**src/rtl/maxpool_pkg.sv**
```systemverilog
// ============================================================================
// Module      : maxpool_pkg
// Description : Shared state encoding and frame-size constants for the
//               2x2 stride-2 max-pooling sequencer.
// Revision    : 1.0 - initial release
// ============================================================================
`default_nettype none

package maxpool_pkg;

    localparam int c_DEFAULT_COLS = 30;
    localparam int c_DEFAULT_ROWS = 30;
    localparam int c_DEFAULT_POOL_SIZE = (c_DEFAULT_ROWS / 2) * (c_DEFAULT_COLS / 2);

    typedef enum logic [2:0] {
        IDLE  = 3'd0,
        CLEAR = 3'd1,
        RUN   = 3'd2,
        DRAIN = 3'd3,
        DONE  = 3'd4
    } state_t;

endpackage

`default_nettype wire

```
**src/rtl/maxpool_wrap_cnt.sv**
```systemverilog
// ============================================================================
// Module      : maxpool_wrap_cnt
// Description : Modulo-MOD counter with enable, synchronous clear and a wrap
//               strobe that is high when an enabled count rolls over.
// Revision    : 1.0 - initial release
// ============================================================================
`default_nettype none

module maxpool_wrap_cnt #(
    parameter int W   = 5,
    parameter int MOD = 30
) (
    input  logic         iCLK,
    input  logic         iRST,
    input  logic         iEN,
    input  logic         iCLR,
    output logic [W-1:0] oCNT,
    output logic         oWRAP
);

    localparam logic [W-1:0] c_LAST = W'(MOD - 1);

    assign oWRAP = iEN && (oCNT == c_LAST);

    always_ff @(posedge iCLK or posedge iRST) begin
        if (iRST) begin
            oCNT <= '0;
        end else if (iCLR) begin
            oCNT <= '0;
        end else if (iEN) begin
            oCNT <= oWRAP ? '0 : oCNT + W'(1);
        end
    end

endmodule

`default_nettype wire

```
**src/rtl/maxpool_ctrl.sv**
```systemverilog
// ============================================================================
// Module      : maxpool_ctrl
// Description : Frame sequencer for the 2x2 stride-2 binary max-pool line
//               buffer. Optional MAXPOOL_CTRL_ERR_EN builds the sticky oERR.
// Revision    : 1.0 - initial release
// ============================================================================
`default_nettype none

module maxpool_ctrl
    import maxpool_pkg::*;
#(
    parameter int COLS = c_DEFAULT_COLS,
    parameter int ROWS = c_DEFAULT_ROWS,
    parameter int CW   = 5,
    parameter int RW   = 5,
    parameter int OW   = 8
) (
    input  logic          iCLK,
    input  logic          iRST,
    input  logic          iSTART,
    input  logic          iVALID,
    output logic          oREADY,
    output logic          oSR_EN,
    output logic          oSR_CLR,
    output logic [CW-1:0] oCOL,
    output logic [RW-1:0] oROW,
    output logic          oPOOL_VALID,
    input  logic          iPOOL_READY,
    output logic [OW-1:0] oOUT_IDX,
    output logic          oBUSY,
    output logic          oDONE,
    output logic          oERR
);

    state_t          r_state;
    logic            r_poolValid;
    logic [OW-1:0]   r_outIdx;
    logic            r_srClr;
    logic            r_done;
    logic            r_busy;

    logic            w_xfer;
    logic            w_poolTake;
    logic            w_windowDone;
    logic            w_colWrap;
    logic            w_rowWrap;
    logic            w_cntClr;

    // Stall the stream while a pooled result is pending so the window is not shifted away.
    assign oREADY       = (r_state == RUN) && !(r_poolValid && !iPOOL_READY);
    assign w_xfer       = iVALID && oREADY;
    assign w_poolTake   = r_poolValid && iPOOL_READY;
    assign w_windowDone = w_xfer && oCOL[0] && oROW[0];
    assign w_cntClr     = (r_state == CLEAR);

    assign oSR_EN      = w_xfer;
    assign oSR_CLR     = r_srClr;
    assign oPOOL_VALID = r_poolValid;
    assign oOUT_IDX    = r_outIdx;
    assign oBUSY       = r_busy;
    assign oDONE       = r_done;

    maxpool_wrap_cnt #(.W(CW), .MOD(COLS)) u_colCnt (
        .iCLK  (iCLK),
        .iRST  (iRST),
        .iEN   (w_xfer),
        .iCLR  (w_cntClr),
        .oCNT  (oCOL),
        .oWRAP (w_colWrap)
    );

    maxpool_wrap_cnt #(.W(RW), .MOD(ROWS)) u_rowCnt (
        .iCLK  (iCLK),
        .iRST  (iRST),
        .iEN   (w_colWrap),
        .iCLR  (w_cntClr),
        .oCNT  (oROW),
        .oWRAP (w_rowWrap)
    );

    always_ff @(posedge iCLK or posedge iRST) begin
        if (iRST) begin
            r_state     <= IDLE;
            r_poolValid <= 1'b0;
            r_outIdx    <= '0;
            r_srClr     <= 1'b0;
            r_done      <= 1'b0;
            r_busy      <= 1'b0;
        end else begin
            r_srClr <= 1'b0;
            r_done  <= 1'b0;

            // A completing window wins over a simultaneous take: the flag stays set.
            if (w_windowDone) begin
                r_poolValid <= 1'b1;
            end else if (w_poolTake) begin
                r_poolValid <= 1'b0;
            end
            if (w_poolTake) begin
                r_outIdx <= r_outIdx + OW'(1);
            end

            case (r_state)
                IDLE: begin
                    if (iSTART) begin
                        r_state <= CLEAR;
                        r_srClr <= 1'b1;
                        r_busy  <= 1'b1;
                    end
                end
                CLEAR: r_state <= RUN;
                RUN: begin
                    if (w_rowWrap) begin
                        r_state <= DRAIN;
                    end
                end
                DRAIN: begin
                    if (!r_poolValid || iPOOL_READY) begin
                        r_state <= DONE;
                        r_done  <= 1'b1;
                    end
                end
                DONE: begin
                    r_outIdx <= '0;
                    r_busy   <= 1'b0;
                    r_state  <= IDLE;
                end
                default: r_state <= IDLE;
            endcase
        end
    end

`ifdef MAXPOOL_CTRL_ERR_EN
    logic r_idleValid;
    logic r_err;

    always_ff @(posedge iCLK or posedge iRST) begin
        if (iRST) begin
            r_idleValid <= 1'b0;
            r_err       <= 1'b0;
        end else begin
            r_idleValid <= (r_state == IDLE) && iVALID;
            if ((iSTART && r_busy) || ((r_state == IDLE) && iVALID && r_idleValid)) begin
                r_err <= 1'b1;
            end
        end
    end

    assign oERR = r_err;
`else
    assign oERR = 1'b0;
`endif

endmodule

`default_nettype wire

```
**config.mk**
```make
export PLATFORM = asap7
export DESIGN_NAME = maxpool_ctrl
export DESIGN_NICKNAME = d
export VERILOG_FILES = /design/src/rtl/maxpool_pkg.sv /design/src/rtl/maxpool_wrap_cnt.sv /design/src/rtl/maxpool_ctrl.sv
export SDC_FILE = /design/constraint.sdc
export NUM_CORES = 1
export LEC_CHECK = 0
export BUFFER_PORTS_ARGS = -buffer_cell BUFx4_ASAP7_75t_R
export CAP_MARGIN = 20
export CELL_PAD_IN_SITES_DETAIL_PLACEMENT = 1
export CELL_PAD_IN_SITES_GLOBAL_PLACEMENT = 1
export CORE_ASPECT_RATIO = 0.75
export CORE_MARGIN = 3
export CORE_UTILIZATION = 31
export CORNER = TC
export CTS_CLUSTER_DIAMETER = 15
export CTS_CLUSTER_SIZE = 14
export DETAILED_ROUTE_END_ITERATION = 8
export PLACE_DENSITY = 0.67
export SLEW_MARGIN = 20
export SYNTH_ARGS = -nofsm -noshare
export SYNTH_HDL_FRONTEND = slang
export SYNTH_SLANG_ARGS = --single-unit
```
**constraint.sdc**
```tcl
# times in ps, capacitances in fF
create_clock -name iCLK -period 436 [get_ports iCLK]
set_clock_uncertainty 5 [all_clocks]
set_input_delay 0 -clock iCLK [delete_from_list [all_inputs] [get_ports iCLK]]
set_output_delay 0 -clock iCLK [all_outputs]
set_load 10 [all_outputs]
```
Word level (Yosys, flattened, before mapping). Cells that the tools add are included.

$add $sub $neg: 3. Eq/ne operators: 9. Mux-type cells: 20. Reduce and logical (&&, ||, !) cells: 20.

Operators with widths (count): 2-to-1 mux 5 bit (6); 2-to-1 mux 8 bit (2); case mux 3 bit (4 select lines) (1); adder 5 x 1 -> 5 bit (second input constant) (2); == test 5 bit (second input constant) (2); nonzero test 2 bit (5); 2-to-1 mux 3 bit (3); adder 8 x 1 -> 8 bit (second input constant) (1); logical AND 1 bit (8); 2-to-1 mux 1 bit (7); == test 3 x 2 -> 1 bit (second input constant) (2); inequality test 2 bit (second input constant) (2); == test 3 x 1 -> 1 bit (second input constant) (1); == test 3 bit (second input constant) (1); zero test 1 bit (3); zero test 3 bit (1); AND reduction 3 bit (1); inequality test 2 x 1 -> 1 bit (second input constant) (1); case mux 1 bit (2 select lines) (1); AND reduction 2 bit (1); logical OR 1 bit (1).

Register bits after elaboration: 25. Input port bits: 5. Logic and storage cells: 60.

Longest topological paths before layout. Gate-level depths: netlist of the first run.

Depth after elaboration: 10. Mapped depth: 7.

Modules after synthesis. A second synthesis of the first run with hierarchy kept.

Cells, all modules: 146. Area, all modules: 20.485 um^2.

By module, submodules not included: maxpool_ctrl (times used 1, cells an instance 80, area each 11.008 um^2, sequential area each 5.686 um^2); maxpool_wrap_cnt (times used 2, cells an instance 33, area each 4.738 um^2, sequential area each 1.895 um^2).

Worst setup path before layout of the first run. No wires, ideal clock.

Path kind: register -> register. Start: reg r_state[0]. End: reg u_rowCnt.oCNT[3]. Library setup time: 24.8 ps. Arrival: 273.4 ps. Data required time: 406.2 ps. Slack: 132.9 ps. Cell stages (with the launch flop): 7. Buffers on the path: 0. Clock period less this slack: 303.1 ps. Path through: DFFASRHQNx1 -> INVx1 -> OR5x2 -> INVx5 -> NAND3x2 -> OR5x1 -> AOI21x1.

Longest elaborated chain between the ends: 8.

Ends and longest elaborated chain: from (decl) (RTL line maxpool_ctrl.sv:35) `state_t r_state;`; from (signal assigned) (RTL line maxpool_ctrl.sv:83) `r_state <= IDLE;`; from (signal assigned) (RTL line maxpool_ctrl.sv:106) `r_state <= CLEAR;`; from (signal assigned) (RTL line maxpool_ctrl.sv:111) `CLEAR: r_state <= RUN;`; == test 3 x 2 -> 1 bit * (RTL line maxpool_ctrl.sv:50) `assign oREADY = (r_state == RUN) && !(r_poolValid && !iPOOL_READY);`; logical AND 1 bit * (RTL line maxpool_ctrl.sv:50); logical AND 1 bit * (RTL line maxpool_ctrl.sv:51) `assign w_xfer = iVALID && oREADY;`; named net oSR_EN (RTL line maxpool_ctrl.sv:23) `output logic oSR_EN,`; logical AND 1 bit * (RTL line maxpool_wrap_cnt.sv:23) `assign oWRAP = iEN && (oCNT == c_LAST);`; logical AND 1 bit (RTL line maxpool_wrap_cnt.sv:23); 2-to-1 mux 5 bit (RTL line maxpool_wrap_cnt.sv:31) `oCNT <= oWRAP ? '0 : oCNT + W'(1);`; 2-to-1 mux 5 bit (RTL line maxpool_wrap_cnt.sv:30) `end else if (iEN) begin`; 2-to-1 mux 5 bit (RTL line maxpool_wrap_cnt.sv:28) `end else if (iCLR) begin`; to (signal assigned) (RTL line maxpool_wrap_cnt.sv:31); to (decl) (RTL line maxpool_wrap_cnt.sv:17) `output logic [W-1:0] oCNT,`.

The timed path passes the listed nets; every way through them passes the cells marked *. The select of a mux whose other input is x is not followed. A chain may end at the register's enable or synchronous reset.

Worst setup path in the final report of the first run.
Start: reg r_state[0]. End: reg u_rowCnt.oCNT[3].

Longest elaborated chain between the ends: 8.

Ends and longest elaborated chain (RTL line): == test 3 x 2 -> 1 bit (maxpool_ctrl.sv:50); logical AND 1 bit (maxpool_ctrl.sv:50); logical AND 1 bit (maxpool_ctrl.sv:51); logical AND 1 bit (2 in a row) (maxpool_wrap_cnt.sv:23); 2-to-1 mux 5 bit (maxpool_wrap_cnt.sv:31); 2-to-1 mux 5 bit (maxpool_wrap_cnt.sv:30); 2-to-1 mux 5 bit (maxpool_wrap_cnt.sv:28).

Several ways; a longest one is shown, not always the timed one. The select of a mux whose other input is x is not followed.

==> results.md, run 1 <==
* Number of routed nets with antenna violations at 0
* Drt first pass iters at 2
* Top Ports at 30
* DRC Markers at 0
* Worst-Skew Late Latency at 50 ps
* Register area share after synthesis at 47.7%
* Routed len/inst at 1.85 µm
* Critical path arrival at 340 ps
* Setup crit start kind: flip-flop
* Clock tree sinks at 25
* Outcome: complete, no violations
* Synth warnings at 1
* Top-area cell type share of the netlist area at 47.7%
* Synth unique cells at 29
* Synth top area cells: DFFASRHQNx1 48%, AND3x1 5.7%, INVx1 5.7%
* Vias at 1432
* Max-cap violation count at 0
* Row cnt at 24
* Nets at 206
* First-pass GRT wire length at 729 µm
* DRT M2 WL at 185 µm
* Critical Path, Cell by Cell: INVx1, OR5x2, INVx5, NAND3x2, OR5x1, AOI21x1
* Postcts setup bufs at 0
* Antenna cells at 0
* Max Slew Vio Count at 0
* Total CTS buffers at 3
* Leakage power at 20.1 nW
* Area of the multi-input gates at 8.46 µm²
* Die H at 12.9 µm
* Min cycle time layout at 310 ps
* DR vias/cell at 5.77
* Die Footprint at 197 µm²
* Setup slack at placement at 130 ps
* Worst-path clk slew at 43 ps
* Yosys reg bits at 25
* Setup ws final at 126 ps
* FF+latch area at 9.48 µm²
* Share of layout cells above drive strength 1 at 32.5%
* Initial DRC count at 30
* Chip width at 15.2 µm
* Critical Path Fanout Max at 7
* Critical path class: flip-flop to flip-flop
* Critical-path top delay cell: DFFASRHQNx1
* Fmax at 3.23 GHz
* Max IR drop VDD at 0.00228 V
* Starting density of the core at 33.4%
* Final Hold Viols at 0
* Detailed Place HPWL at 366 µm
* Vias in the first global route at 1346
* Final Instance Area at 25.3 µm²
* DR WL M3 at 219 µm
* Root cell of the clock tree: BUFx2
* Max-slew headroom at 30.2%
* All-Layer GR Usage at 2.88%
* Routability congestion estimate at 0.557
* Filler cells at 389
* Crit share post-route at 71.1%
* Resized cells post-CTS at 0
* M4 Wirelength at 43 µm
* Family with the most delay on the worst path: simple AND/OR/NAND/NOR gates
* Largest area contributor in the netlist: DFFASRHQNx1
* Post-Syn Area per Cell at 0.137 µm²
* Syn Std Cell Area at 19.9 µm²
* Largest net degree at the start of global routing at 26
* H-tree depth at 1
* Cell Area, Placed at 24.7 µm²
* Final setup fails at 0
* Clk buf depth at 2
* Mapped Cells at 145
* Least-Margin Pin Slew at 223 ps
* Cell Pwr Density at 8980 mW/mm²
* Drt total wl at 460 µm
* Area Growth Syn to Fin at 27.4%
* Worst EP required at 466 ps
* RSZ-0062 raised after global routing: no
* Hold Buf Count CTS at 5
* Min-Delay Path Class: primary input to asynchronous set/reset pin
* Worst path max stage delay at 87 ps
* TritonCTS clock tree: built
* Final setup TNS at 0 ps
* Post-layout power at 0.228 mW
* Worst path bufs/invs at 2
* Nature of the critical path endpoint: flip-flop
* Grt total ovfl at 0
* I/O Buffers at 28
* Core ar. at 59.5 µm²
## sequential cells by signal, summed over array words and instances (netlist names)
name,cells
u_rowCnt.oCNT,5
oBUSY,1
oDONE,1
oPOOL_VALID,1
r_state,3
u_colCnt.oCNT,5
oOUT_IDX,8
oSR_CLR,1
## where the power goes
group	switching [mW]	total, mW	internal, mW
Combinational	0.0749	0.121	0.0457
Sequential	0.0151	0.0771	0.0620
Clock	0.0204	0.0298	0.00941
Total	0.110	0.228	0.117
## per-layer routing
layer	track usage, %	up-vias	share of wire (%)
M1	-	549	-
M2	6.16	810	40
M3	5.48	52	48
M4	1.90	21	9.3
M5	0.493	0	2.6
M6	0	0	0
M7	0	-	0
## cell type report
class                           instances  area share [%]
Clock buffer                            4            1.15
Inverter                               29            5.35
Multi-Input combinational cell         83            33.4
Sequential cell                        25            37.4
Tap cell                               48            5.52
Tie cell                               26            4.49
Timing Repair Buffer                   33            12.7
## cells in the mapped netlist, drive strengths merged
library cell	number
OR2	4
OA21	2
AOI21	5
AND2	9
AND4	2
OR5	4
OAI21	2
TIELO	1
OR4	5
OA211	1
OR3	11
NAND2	8
NAND3	1
AND3	13
INV	29
BUF	6
XNOR2	5
AO21	8
NOR2	3
TIEHI	1
DFFASRHQN	25
## worst paths after layout
check	startpoint	end	slack [ps]	cells past startpoint
worst max-delay path	r_state[0]	u_rowCnt.oCNT[3]	126	6
max in group asynchronous	iRST	r_state[2]	387	2
worst min register to register	oBUSY	oBUSY	65	2
worst max register to register	r_state[0]	u_rowCnt.oCNT[3]	126	6
worst min-delay path	iRST	oOUT_IDX[0]	1	2
min in group iCLK	iPOOL_READY	oPOOL_VALID	8	5
## stage by stage
stage	cells	util, %	hold slack (ps)
after floorplan	169	-	0.485
after global placement	239	41.5	28.6
after detailed placement	239	41.5	28.4
after CTS	248	42.6	2.66
after global routing	248	42.6	4.22
final	248	42.6	1.46
## logic make-up after synthesis
logic type                count (synthesis)  share of synthesized area (%)
and+or+nand+nor                          60                           29.2
buffers and inverters                    35                           9.38
DFF                                      25                           47.7
AOI/OAI and AO/OA                        18                           9.24
xor gates and xnor gates                  5                           4.11
other                                     2                          0.440
## cell usage in the layout, fill, tap and decap left out, drive strengths merged
| cell type | count |
|---|---|
| AO21 | 8 |
| NAND3 | 1 |
| BUF | 37 |
| AOI21 | 5 |
| OR4 | 5 |
| OA211 | 1 |
| DFFASRHQN | 25 |
| OAI21 | 2 |
| AND3 | 13 |
| OA21 | 2 |
| TIELO | 1 |
| NAND2 | 8 |
| OR2 | 4 |
| OR5 | 4 |
| TIEHI | 25 |
| AND2 | 9 |
| OR3 | 11 |
| AND4 | 2 |
| INV | 29 |
| NOR2 | 3 |
| XNOR2 | 5 |
Note: power is estimated with default switching activity, not from simulation.
==> run 2: changes to the inputs <==
--- a/config.mk
+++ b/config.mk
@@ -16,7 +16,7 @@
 export CTS_CLUSTER_DIAMETER = 15
 export CTS_CLUSTER_SIZE = 14
 export DETAILED_ROUTE_END_ITERATION = 8
-export PLACE_DENSITY = 0.67
+export PLACE_DENSITY = 0.7
 export SLEW_MARGIN = 20
 export SYNTH_ARGS = -nofsm -noshare
 export SYNTH_HDL_FRONTEND = slang
==> constraint.sdc (replaced) <==
# times in ps, capacitances in fF
create_clock -name iCLK -period 265 [get_ports iCLK]
set_clock_uncertainty 5 [all_clocks]
set_input_delay 0 -clock iCLK [delete_from_list [all_inputs] [get_ports iCLK]]
set_output_delay 0 -clock iCLK [all_outputs]
set_load 10 [all_outputs]
==> run 2 against run 1 <==
  * The flow now finishes with violations (negative setup slack)
  * Design area is 8.6% higher
  * Combinational power is 100% higher
  * Die area stayed put
  * Core utilization is 3.7 points higher
  * Clock power is 74% higher
  * Critical path depth is 1 lower
  * Sequential share of layout area is 3.0 points lower
  * Maximum frequency is 13% higher
  * Cell count is 8.5% higher
  * Highest routed layer unchanged
==> results.md, run 2 (synthesized netlist as in run 1, its figures left out) <==
* Outcome: finished with violations
* Violated checks: negative setup slack
* Share of layout cells above drive strength 1 at 39.4% (+6.9 points)
* Routed len/inst at 1.81 µm (-2.2%)
* RSZ-0062 raised after global routing: yes
* Critical Path Fanout Max at 4 (-3)
* TritonCTS clock tree: built
* Final setup TNS at -47.4 ps (-47.4 ps)
* Drt first pass iters at 4 (+2)
* Most common cell after layout, fill and taps aside: BUFx4
* Post-layout power at 0.414 mW (+82%)
* Critical path depth in cells at 5 (-1)
* Worst R2R Path Depth at 5 (-1)
* Nature of the critical path endpoint: flip-flop
* First-pass GRT wire length at 763 µm (+4.7%)
* Setup crit start kind: flip-flop
* Final setup fails at 8 (+8)
* Chip width at 15.2 µm (unchanged)
* Max-cap violation count at 0 (unchanged)
* Drt total wl at 488 µm (+6.1%)
* Core ar. at 59.5 µm² (unchanged)
* Setup ws final at -9.26 ps (-135 ps)
* Largest net degree at the start of global routing at 26 (unchanged)
* Antenna cells at 0 (unchanged)
* I/O Buffers at 28 (unchanged)
* Final Instance Area at 27.5 µm² (+8.6%)
* Nets at 227 (+10%)
* Worst EP required at 300 ps (-165 ps)
* Detailed Place HPWL at 381 µm (+4.0%)
* Max IR drop VDD at 0.00384 V (+68%)
* Max Slew Vio Count at 0 (unchanged)
* Crit share post-route at 103% (+32 points)
* Top Ports at 30 (unchanged)
* Number of routed nets with antenna violations at 0 (unchanged)
* Fmax at 3.65 GHz (+13%)
* Most frequent cells in the layout: 26 x BUFx4, 25 x INVx1, 25 x DFFASRHQNx1, 25 x TIEHIx1, 20 x BUFx3
* Root cell of the clock tree: BUFx2
* DRT M2 WL at 197 µm (+6.5%)
* Die H at 12.9 µm (unchanged)
* Cell Area, Placed at 25.9 µm² (+5.0%)
* DR vias/cell at 5.71 (-1.1%)
* Family with the most delay on the worst path: simple AND/OR/NAND/NOR gates
* Min cycle time layout at 274 ps (-35.5 ps)
* Leakage power at 24.5 nW (+22%)
* Worst-Skew Late Latency at 54 ps (+4 ps)
* Total CTS buffers at 3 (unchanged)
* Worst-path clk slew at 46 ps (+3 ps)
* Max-slew headroom at 29.4% (-0.86 points)
* Worst path max stage delay at 78 ps (-9 ps)
* Max FFs per register at 8 (unchanged)
* Worst hold path depth at 5
* Critical-path top delay cell: DFFASRHQNx1
* Critical path arrival at 310 ps (-30 ps)
* Critical path class: flip-flop to flip-flop
* Clock tree sinks at 25 (unchanged)
* Vias at 1536 (+7.3%)
* Routability congestion estimate at 0.521 (-6.4%)
* M4 Wirelength at 63 µm (+47%)
* Grt total ovfl at 0 (unchanged)
* H-tree depth at 1 (unchanged)
* Critical Path, Cell by Cell: BUFx3, OR5x1, OR4x1, XNOR2x2, AND2x2
* Cell Pwr Density at 15100 mW/mm² (+68%)
* Starting density of the core at 33.4% (unchanged)
* DR WL M3 at 213 µm (-2.7%)
* Initial DRC count at 13 (-57%)
* Least-Margin Pin Slew at 226 ps (+2.74 ps)
* DRC Markers at 0 (unchanged)
* Clk buf depth at 2 (unchanged)
* Row cnt at 24 (unchanged)
* Area Growth Syn to Fin at 38.3%
* Filler cells at 427 (+9.8%)
* Final Hold Viols at 0 (unchanged)
* Vias in the first global route at 1455 (+8.1%)
* Die Footprint at 197 µm² (unchanged)
* All-Layer GR Usage at 3.00% (+0.11 points)
* Worst path bufs/invs at 1 (-1)
* Min-Delay Path Class: primary input to flip-flop
## run 2: changes by cell type in the layout (fill, tap and decap cells not counted), moves of 2 or more
cell	delta
BUFx3	+20
BUFx4	-2
AND2x4	+2
AND2x2	-2
## run 2: repair_timing
item	4_1_cts	5_1_grt
hold endpoints to repair	8	0
pin swaps	13	2
hold buffers	6	0
endpoints found under the setup margin	13	14
gates resized for setup	4	3
setup buffers	5	1
## run 2: per-stage QoR
stage	std cells	worst slack (ps)	hold WS [ps]	util, %
6_report	269	-9.26	2.97	46.3
5_1_grt	269	-16.3	3.65	46.3
2_1_floorplan	169	-28.1	0.485	-
3_3_place_gp	253	-8.18	28.0	43.6
4_1_cts	268	-12.0	1.68	45.8
3_5_place_dp	253	-10.5	29.0	43.6
## run 2: area by class of cell
type | instances | area (µm²) | share of cell area (%)
sequential | 25 | 9.48 | 34.4
inverter | 29 | 1.37 | 4.98
tap | 48 | 1.40 | 5.09
multi-input combinational | 83 | 8.57 | 31.2
tie | 26 | 1.14 | 4.13
clock inverter | 1 | 0.0875 | 0.318
timing repair buffer | 54 | 5.25 | 19.1
clock buffer | 3 | 0.219 | 0.795
## run 2: final timing paths
| check | startpoint | endpoint | slack, ps |
|---|---|---|---|
| min in group asynchronous | iRST | r_state[2] | 14 |
| max | oPOOL_VALID | oOUT_IDX[6] | -9 |
| max in group asynchronous | iRST | u_rowCnt.oCNT[2] | 197 |
| min | iPOOL_READY | oPOOL_VALID | 3 |
| max reg2reg | oPOOL_VALID | oOUT_IDX[6] | -9 |
| min reg2reg | oBUSY | oBUSY | 66 |
## run 2: metal layers
metal / share of wire (%) / vias up / GRT usage [%]
M5: 2.9 / 0 / 0.472
M1: - / 590 / -
M2: 40 / 857 / 6.40
M4: 13 / 14 / 2.39
M3: 44 / 75 / 5.39
M6: 0 / 0 / 0
M7: 0 / - / 0
## run 2: where the power goes
group          internal, mW  switching, mW
clock                0.0137         0.0383
combinational         0.103          0.143
sequential            0.102         0.0139
## run 2: worst register-to-register path: stages, from the launching register on
cell and delay [ps]:
DFFASRHQNx1 78, BUFx3 29, OR5x1 50, OR4x1 49, XNOR2x2 34, AND2x2 19
==> run 3: changes to the inputs <==
--- a/config.mk
+++ b/config.mk
@@ -7,7 +7,7 @@
 export LEC_CHECK = 0
 export BUFFER_PORTS_ARGS = -buffer_cell BUFx4_ASAP7_75t_R
 export CAP_MARGIN = 20
-export CELL_PAD_IN_SITES_DETAIL_PLACEMENT = 1
+export CELL_PAD_IN_SITES_DETAIL_PLACEMENT = 0
 export CELL_PAD_IN_SITES_GLOBAL_PLACEMENT = 1
 export CORE_ASPECT_RATIO = 0.75
 export CORE_MARGIN = 3
==> run 3 against run 2 <==
  * The flow still finishes with violations (negative setup slack)
  * Clock power decreased by 1%
  * Global-route usage decreased by 0.21 points
  * Worst setup slack improved by 1.1 ps
  * Maximum frequency increased by 0.41%
  * Critical path type unchanged
  * Critical endpoint is now u_rowCnt.oCNT[3]
  * Largest cell class unchanged
  * Largest power group unchanged
==> results.md, run 3 (synthesized netlist as in run 1, its figures left out) <==
* Outcome: finished with violations
* Violated checks: negative setup slack
* Vias in the first global route at 1402 (-3.6%)
* DR vias/cell at 5.68 (-0.56%)
* Clock tree sinks at 25 (unchanged)
* Most frequent cells in the layout: 26 x BUFx4, 25 x INVx1, 25 x DFFASRHQNx1, 25 x TIEHIx1, 18 x BUFx3
* Final setup fails at 7 (-1)
* Drt first pass iters at 4 (unchanged)
* Area Growth Syn to Fin at 37.5%
* Share of layout cells above drive strength 1 at 38.8% (-0.55 points)
* Most common cell after layout, fill and taps aside: BUFx4
* Critical path class: flip-flop to flip-flop
* Antenna cells at 0 (unchanged)
* Root cell of the clock tree: BUFx2
* Critical Path Fanout Max at 6 (+2)
* Final Hold Viols at 0 (unchanged)
* Die H at 12.9 µm (unchanged)
* Max-cap violation count at 0 (unchanged)
* Max IR drop VDD at 0.00466 V (+21%)
* Chip width at 15.2 µm (unchanged)
* Leakage power at 24.2 nW (-1.3%)
* Routed len/inst at 1.66 µm (-8.3%)
* Routability congestion estimate at 0.521 (unchanged)
* Fmax at 3.66 GHz (+0.41%)
* Setup crit start kind: flip-flop
* Detailed Place HPWL at 348 µm (-8.5%)
* Nets at 225 (-0.88%)
* Initial DRC count at 13 (unchanged)
* Top Ports at 30 (unchanged)
* Row cnt at 24 (unchanged)
* Core ar. at 59.5 µm² (unchanged)
* Critical path arrival at 301 ps (-9 ps)
* Min cycle time layout at 273 ps (-1.12 ps)
* Max-slew headroom at 31.2% (+1.8 points)
* Crit share post-route at 103% (-0.42 points)
* All-Layer GR Usage at 2.79% (-0.21 points)
* Min-Delay Path Class: primary input to flip-flop
* Die Footprint at 197 µm² (unchanged)
* Final Instance Area at 27.3 µm² (-0.64%)
* Worst EP required at 293 ps (-8 ps)
* Least-Margin Pin Slew at 220 ps (-5.77 ps)
* Setup ws final at -8.14 ps (+1.12 ps)
* First-pass GRT wire length at 703 µm (-7.9%)
* Min Hold Slack at 3.56 ps (+0.593 ps)
* Largest net degree at the start of global routing at 26 (unchanged)
* I/O Buffers at 28 (unchanged)
* RSZ-0062 raised after global routing: yes
* Worst-Skew Late Latency at 53 ps (about the same)
* Vias at 1516 (-1.3%)
* Drt total wl at 444 µm (-9.0%)
* Worst-path clk slew at 49 ps (+3 ps)
* Nature of the critical path endpoint: flip-flop
* TritonCTS clock tree: built
* DRC Markers at 0 (unchanged)
* Starting density of the core at 33.4% (unchanged)
* Cell Pwr Density at 15000 mW/mm² (-0.58%)
* Total CTS buffers at 3 (unchanged)
* Max Slew Vio Count at 0 (unchanged)
* R2r setup slk at -8 ps (about the same)
* Max FFs per register at 8 (unchanged)
* Setup slack at placement at -9.21 ps (+1.31 ps)
* Clk buf depth at 2 (unchanged)
* Grt total ovfl at 0 (unchanged)
* H-tree depth at 1 (unchanged)
* Number of routed nets with antenna violations at 0 (unchanged)
* Cell Area, Placed at 25.9 µm² (unchanged)
==> run 3: final timing paths <==
check,start,endpoint,cells after the start
worst max-delay path,r_state[2],u_rowCnt.oCNT[3],6
worst min-delay path,iPOOL_READY,oPOOL_VALID,5
worst max register to register,r_state[2],u_rowCnt.oCNT[3],6
worst min register to register,oBUSY,oBUSY,2
max in group asynchronous,iRST,u_rowCnt.oCNT[4],3
min in group asynchronous,iRST,oSR_CLR,3
==> run 3: area by class of cell <==
class	instances	area, µm²
Inverter	29	1.37
Clock buffer	3	0.219
Tap cell	48	1.40
Timing Repair Buffer	52	5.07
Multi-Input combinational cell	83	8.57
Sequential cell	25	9.48
Clock inverter	1	0.0875
Tie cell	26	1.14
Fill cell	318	32.1
==> run 3: repair_timing <==
action | CTS | global route
pin swaps | 9 | 2
hold buffers | 6 | 0
setup buffers | 3 | 1
endpoints found under the hold margin | 11 | 0
resized for setup | 4 | 3
setup endpoints to repair | 13 | 15
gates cloned | 0 | 0
==> run 3: metrics by stage <==
step	instances	power [mW]	TNS (ps)	util, %
final	267	0.409	-42.0	46.0
after global routing	267	0.424	-110	46.0
after CTS	266	0.403	-35.9	45.5
after detailed placement	253	0.342	-39.0	43.6
after global placement	253	0.341	-32.3	43.6
after floorplan	169	0.288	-132	-
==> run 3: critical path: stages, from the launching register on <==
cell and delay, ps:
DFFASRHQNx1 74, INVx2 12, OR5x2 68, INVx5 19, NAND3x2 16, OR5x1 43, AOI21x1 14
==> run 3: routing by layer <==
metal	wire, µm	up-vias	GRT usage, %
M3	185	89	4.85
M7	0	-	0
M6	0	0	0
M2	177	827	5.89
M1	-	586	-
M4	63	14	2.29
M5	17	0	0.657
==> run 3: where the power goes <==
part | internal [mW] | switching, mW
logic | 0.101 | 0.141
registers | 0.102 | 0.0136
clock network | 0.0137 | 0.0376
total | 0.217 | 0.192
